### src/rtl/uart_pkg.sv
// Shared definitions for the UART transmit arbiter: FSM encoding and byte width.
package uart_pkg;

    localparam int UART_DATA_W = 8;

    typedef enum logic [1:0] {
        ST_IDLE      = 2'd0,
        ST_SEND      = 2'd1,
        ST_WAIT_ACK  = 2'd2,
        ST_WAIT_DONE = 2'd3
    } arb_state_e;

endpackage

### src/rtl/uart_tx_arbiter_rr_pick.sv
// Combinational round-robin picker: first set request bit after ptr, wrapping mod N.
module rr_pick #(
    parameter int N     = 4,
    parameter int IDX_W = $clog2(N)
) (
    input  logic [N-1:0]     req,
    input  logic [IDX_W-1:0] ptr,
    output logic [N-1:0]     onehot,
    output logic [IDX_W-1:0] idx,
    output logic             any
);

    logic [IDX_W-1:0] cand_s;
    logic             hit_s;

    // Scan ptr+1, ptr+2, .. ptr+N; the first hit wins, later hits are masked by 'any'.
    always_comb begin
        onehot = '0;
        idx    = '0;
        any    = 1'b0;
        cand_s = '0;
        hit_s  = 1'b0;
        for (int k = 1; k <= N; k++) begin
            cand_s         = IDX_W'((int'(ptr) + k) % N);
            hit_s          = !any && req[cand_s];
            onehot[cand_s] = onehot[cand_s] | hit_s;
            idx            = hit_s ? cand_s : idx;
            any            = any | hit_s;
        end
    end

endmodule

### src/rtl/uart_tx_arbiter.sv
// Message-granular round-robin arbiter sharing one start/busy byte transmitter,
// with a watchdog on the transmitter's busy acknowledge.
module uart_tx_arbiter
    import uart_pkg::*;
#(
    parameter int N_REQ   = 4,
    parameter int ACK_TMO = 16
) (
    input  logic                         clkin,
    input  logic                         rst_n,
    input  logic [N_REQ-1:0]             req_valid,
    input  logic [UART_DATA_W*N_REQ-1:0] req_data,
    input  logic [N_REQ-1:0]             req_last,
    output logic [N_REQ-1:0]             req_ready,
    output logic [N_REQ-1:0]             grant,
    output logic                         tx_start,
    output logic [UART_DATA_W-1:0]       tx_data,
    input  logic                         tx_busy,
    output logic                         err_tmo
);

    localparam int IDX_W = $clog2(N_REQ);
    localparam int TMO_W = $clog2(ACK_TMO + 1);
    localparam logic [TMO_W-1:0] TMO_LAST = TMO_W'(ACK_TMO - 1);

    arb_state_e             state_r,     state_nxt_s;
    logic [N_REQ-1:0]       grant_r,     grant_nxt_s;
    logic [IDX_W-1:0]       owner_r,     owner_nxt_s;
    logic [IDX_W-1:0]       rr_ptr_r,    rr_ptr_nxt_s;
    logic [TMO_W-1:0]       tmo_cnt_r,   tmo_cnt_nxt_s;
    logic [UART_DATA_W-1:0] tx_data_r,   tx_data_nxt_s;
    logic                   last_r,      last_nxt_s;
    logic [N_REQ-1:0]       req_ready_r, req_ready_nxt_s;
    logic                   tx_start_r,  tx_start_nxt_s;
    logic                   err_tmo_r,   err_tmo_nxt_s;

    logic [N_REQ-1:0]       pick_onehot_s;
    logic [IDX_W-1:0]       pick_idx_s;
    logic                   pick_any_s;
    logic [UART_DATA_W-1:0] owner_byte_s;
    logic                   owner_valid_s;
    logic                   owner_last_s;

    rr_pick #(
        .N     (N_REQ),
        .IDX_W (IDX_W)
    ) u_pick (
        .req    (req_valid),
        .ptr    (rr_ptr_r),
        .onehot (pick_onehot_s),
        .idx    (pick_idx_s),
        .any    (pick_any_s)
    );

    assign owner_valid_s = req_valid[owner_r];
    assign owner_last_s  = req_last[owner_r];

    // Byte lane of the current owner.
    always_comb begin
        owner_byte_s = '0;
        for (int i = 0; i < N_REQ; i++) begin
            owner_byte_s = (owner_r == IDX_W'(i)) ? req_data[i*UART_DATA_W +: UART_DATA_W]
                                                  : owner_byte_s;
        end
    end

    // Next-state and registered-output decode; pulses default low every cycle.
    always_comb begin
        state_nxt_s     = state_r;
        grant_nxt_s     = grant_r;
        owner_nxt_s     = owner_r;
        rr_ptr_nxt_s    = rr_ptr_r;
        tmo_cnt_nxt_s   = tmo_cnt_r;
        tx_data_nxt_s   = tx_data_r;
        last_nxt_s      = last_r;
        req_ready_nxt_s = '0;
        tx_start_nxt_s  = 1'b0;
        err_tmo_nxt_s   = 1'b0;
        case (state_r)
            ST_IDLE: begin
                if (pick_any_s) begin
                    grant_nxt_s = pick_onehot_s;
                    owner_nxt_s = pick_idx_s;
                    state_nxt_s = ST_SEND;
                end else begin
                    state_nxt_s = ST_IDLE;
                end
            end
            ST_SEND: begin
                if (owner_valid_s) begin
                    req_ready_nxt_s = grant_r;
                    tx_start_nxt_s  = 1'b1;
                    tx_data_nxt_s   = owner_byte_s;
                    last_nxt_s      = owner_last_s;
                    tmo_cnt_nxt_s   = '0;
                    state_nxt_s     = ST_WAIT_ACK;
                end else begin
                    // Owner walked away mid-message: release and demote it.
                    rr_ptr_nxt_s = owner_r;
                    grant_nxt_s  = '0;
                    state_nxt_s  = ST_IDLE;
                end
            end
            ST_WAIT_ACK: begin
                if (tx_busy) begin
                    state_nxt_s = ST_WAIT_DONE;
                end else if (tmo_cnt_r == TMO_LAST) begin
                    err_tmo_nxt_s = 1'b1;
                    rr_ptr_nxt_s  = owner_r;
                    grant_nxt_s   = '0;
                    state_nxt_s   = ST_IDLE;
                end else begin
                    tmo_cnt_nxt_s = tmo_cnt_r + TMO_W'(1);
                end
            end
            ST_WAIT_DONE: begin
                if (tx_busy) begin
                    state_nxt_s = ST_WAIT_DONE;
                end else if (last_r) begin
                    rr_ptr_nxt_s = owner_r;
                    grant_nxt_s  = '0;
                    state_nxt_s  = ST_IDLE;
                end else begin
                    state_nxt_s = ST_SEND;
                end
            end
            default: begin
                grant_nxt_s = '0;
                state_nxt_s = ST_IDLE;
            end
        endcase
    end

    // State and output registers with synchronous active-low reset.
    always_ff @(posedge clkin) begin
        if (!rst_n) begin
            state_r     <= ST_IDLE;
            grant_r     <= '0;
            owner_r     <= '0;
            rr_ptr_r    <= IDX_W'(N_REQ - 1);
            tmo_cnt_r   <= '0;
            tx_data_r   <= '0;
            last_r      <= 1'b0;
            req_ready_r <= '0;
            tx_start_r  <= 1'b0;
            err_tmo_r   <= 1'b0;
        end else begin
            state_r     <= state_nxt_s;
            grant_r     <= grant_nxt_s;
            owner_r     <= owner_nxt_s;
            rr_ptr_r    <= rr_ptr_nxt_s;
            tmo_cnt_r   <= tmo_cnt_nxt_s;
            tx_data_r   <= tx_data_nxt_s;
            last_r      <= last_nxt_s;
            req_ready_r <= req_ready_nxt_s;
            tx_start_r  <= tx_start_nxt_s;
            err_tmo_r   <= err_tmo_nxt_s;
        end
    end

    assign grant     = grant_r;
    assign req_ready = req_ready_r;
    assign tx_start  = tx_start_r;
    assign tx_data   = tx_data_r;
    assign err_tmo   = err_tmo_r;

endmodule

### config.mk
export PLATFORM = asap7
export DESIGN_NAME = uart_tx_arbiter
export DESIGN_NICKNAME = d
export VERILOG_FILES = /design/src/rtl/uart_pkg.sv /design/src/rtl/uart_tx_arbiter_rr_pick.sv /design/src/rtl/uart_tx_arbiter.sv
export SDC_FILE = /design/constraint.sdc
export NUM_CORES = 1
export LEC_CHECK = 0
export BUFFER_PORTS_ARGS = -buffer_cell BUFx2_ASAP7_75t_R
export CORE_AREA = 0.5 0.5 7.6 7.8
export CORNER = TC
export DETAILED_ROUTE_END_ITERATION = 8
export DIE_AREA = 0 0 8.1 8.3
export PLACE_DENSITY = 0.83
export SYNTH_ARGS = -nofsm -noshare
export SYNTH_HDL_FRONTEND = slang
export SYNTH_SLANG_ARGS = --single-unit
### constraint.sdc
# times in ps, capacitances in fF
create_clock -name clkin -period 520 [get_ports clkin]
set_clock_uncertainty 10 [all_clocks]
set_input_delay 104 -clock clkin [delete_from_list [all_inputs] [get_ports clkin]]
set_output_delay 104 -clock clkin [all_outputs]
set_load 2 [all_outputs]
==> flow_summary.toml <==
[worst_setup_path]
worst_path_max_delay_cell = "DFFHQNx1_ASAP7_75t_R"
critical_path.max_fanout = 17
cp.buffers_inverters = 2
critical_path.endpoint_type = "register"
worstPathCellList = "INVx1 -> BUFx3 -> AO21x1 -> AO221x1 -> AO21x1 -> AOI21x1"
worst-endpoint-arrival_ps = 388
required_ps = 549
crit_path_max_incr_delay_ps = 108
setup.worst_path.class = "reg2reg"
setup.worst_path.start_class = "register"
cp_common_cell = "AO21x1_ASAP7_75t_R"
dominant_delay_contributor_by_cell_family_on_the_critical_path = "compound AO/OA/AOI/OAI gates"

[timing]
finalCriticalPeriod_ps = 359
final.setup.tns_ps = 0
setup_viol = 0
maxSlewViolCount = 0
timing.final.crit_share_pct = 69.1
maximum_achievable_frequency_ghz = 2.78
slew_headroom_pct = 60.8
hold_viol = 0
setup_repair_after_global_routing_missed_its_margin = "no"
tightest_slew_ps = 125

[logic_synthesis]
synth_seq_cells = 30
mappedNetlistNets = 273
yosysSeqAreaShare_pct = 32.5
synth_ff_type = "DFFHQNx1_ASAP7_75t_R"
mappedNetlistArea_um2 = 26.9
synth_cells = 230
asyncSetResetFlopFracSynth_pct = 0
yosys_warnings = 1
yosys.cell_types.count = 30
post_synthesis_average_cell_area_um2 = 0.117

[placement]
postPlaceCellArea_um2 = 31.6
io_buffers = 60
routabilityCongestion = 0.493
post-dp-hpwl_um = 381

[global_routing]
first_global_vias = 2064
grt_max_degree = 18
track_usage_pct = 9.62
globalRoute.totalOverflow = 0
grt_first_pass_wirelength_um = 820

[detailed_routing]
drc_errors = 0
num_vias = 2181
detail_route.first_pass.iterations = 4
route.antenna.remaining_nets = 0
avgRoutedWirePerCell_um = 1.47
routed_wirelength_um = 488
drtIter0Drc = 20
routed_via_density = 6.55

[min_path]
holdCritPathClass = "reg2reg"

[power]
max_rail_drop_vdd_mv = 1.81
p_per_area_mw_per_mm2 = 8120
design_power_total_w = 0.000261
internal_power_w = 0.000159
static-leakage-power_nw = 26.7
combinationalPowerShare_pct = 46.0
switching_share_pct = 38.9
netSwitchingPower_w = 0.000101
power.clock.fraction_pct = 13.3
power_frac_seq_pct = 40.7

[clock_network]
cts_tree = "built"
htree_num_levels = 2
post-cts-setup-buffer-count = 0
numCtsBuffers = 5
cts_hold_repair.buffers = 0
clk_latency_ps = 49
clk_transition_reported_paths_ps = 27
root_buffer = "BUFx2_ASAP7_75t_R"
cts_buffer_depth = 2
tritoncts_num_sinks = 30
count_of_instances_resized_after_the_clock_tree_is_built = 0

[die]
initial_core_util_pct = 54.7
dieArea_um2 = 67.2
design.core.area_um2 = 49.3
design.portCount = 61
chip_height_um = 8.30
floorplan.die.width_um = 8.10
std_cell_rows = 26

[final_layout]
post-route-cell-area_um2 = 32.1
final_core_utilization_pct = 65.1
design.final.nets = 325
area.growth.synth_to_final_pct = 19.0
mostFrequentLayoutCell = "BUFx2_ASAP7_75t_R"
leading_cell_types_in_the_layout_fill_and_taps_excluded = "BUFx2_ASAP7_75t_R, INVx1_ASAP7_75t_R, DFFHQNx1_ASAP7_75t_R, AO21x1_ASAP7_75t_R, OA211x2_ASAP7_75t_R"
final_layout_size_suffix_gt1_share_pct = 38.1
antennaDiodeCount = 0

[outcome]
outcome = "complete, no violations"

[job]
cap_violations = 0
[power groups by stage]
stage | Sequential (W) | Combinational (W) | Clock [W]
floorplan | 0.0000991 | 0.000116 | 0
global placement | 0.000109 | 0.000119 | 0
detailed placement | 0.000109 | 0.000120 | 0
CTS | 0.000106 | 0.000120 | 0.0000350
global route | 0.000107 | 0.000126 | 0.0000369
finish | 0.000106 | 0.000120 | 0.0000347
[cells by family after synthesis]
group | after synthesis | synth area share (%)
compound gates | 78 | 34.4
flops | 30 | 32.5
buf+inv | 60 | 12.2
simple gates | 62 | 20.9
[routing by layer]
layer,vias up,wire length [um],track usage [%]
M5,0,29,4.46
M7,-,0,0
M2,1091,173,21.1
M6,0,0,0
M3,154,238,18.6
M1,888,-,-
M4,48,47,2.81
[worst reg2reg max path: stages, from the launching register on]
cell	delay (ps)
DFFHQNx1_ASAP7_75t_R	108
INVx1_ASAP7_75t_R	20
BUFx3_ASAP7_75t_R	37
AO21x1_ASAP7_75t_R	37
AO221x1_ASAP7_75t_R	73
AO21x1_ASAP7_75t_R	48
AOI21x1_ASAP7_75t_R	16
[state kept, by name, summed over array words and instances (netlist names)]
name       count
err_tmo        1
grant          4
last_r         1
owner_r        2
req_ready      4
rr_ptr_r       2
state_r        2
tmo_cnt_r      5
tx_data        8
tx_start       1
[per-stage QoR]
| stage | setup WS, ps | cells | hold slack (ps) |
|---|---|---|---|
| after floorplan | 199 | 230 | 40.5 |
| after global placement | 164 | 327 | 42.1 |
| after detailed placement | 161 | 327 | 42.3 |
| after CTS | 162 | 333 | 40.5 |
| after global routing | 148 | 333 | 42.2 |
| final | 161 | 333 | 40.1 |
[final cells by class]
| class | count | area (um^2) |
|---|---|---|
| Timing Repair Buffer | 62 | 4.55 |
| Tap cell | 52 | 1.52 |
| Inverter | 43 | 1.88 |
| Clock buffer | 6 | 0.481 |
| Fill cell | 288 | 17.2 |
| Sequential cell | 30 | 8.75 |
| Multi-Input combinational cell | 140 | 14.9 |
[synth_stat cells (all sizes together), types with 4 or more instances]
cell / instances / area, um^2
NOR2: 11 / 0.962
OR2: 11 / 0.962
OA211: 16 / 1.87
BUF: 17 / 1.41
DFFHQN: 30 / 8.75
AO21: 19 / 1.66
AND3: 8 / 0.700
AND2: 6 / 0.525
OAI21: 13 / 1.52
OAI22: 10 / 1.46
INV: 43 / 1.88
AO32: 4 / 0.467
OR3: 5 / 0.437
NAND2: 14 / 1.22
[final timing paths]
check                                start  cells past startpoint  slack [ps]            to
worst min register to register    grant[3]                      1          40  req_ready[3]
worst max-delay path            owner_r[0]                      6         161  tmo_cnt_r[3]
worst min-delay path              grant[3]                      1          40  req_ready[3]
worst max register to register  owner_r[0]                      6         161  tmo_cnt_r[3]
Power figures use the tool's default switching activity.
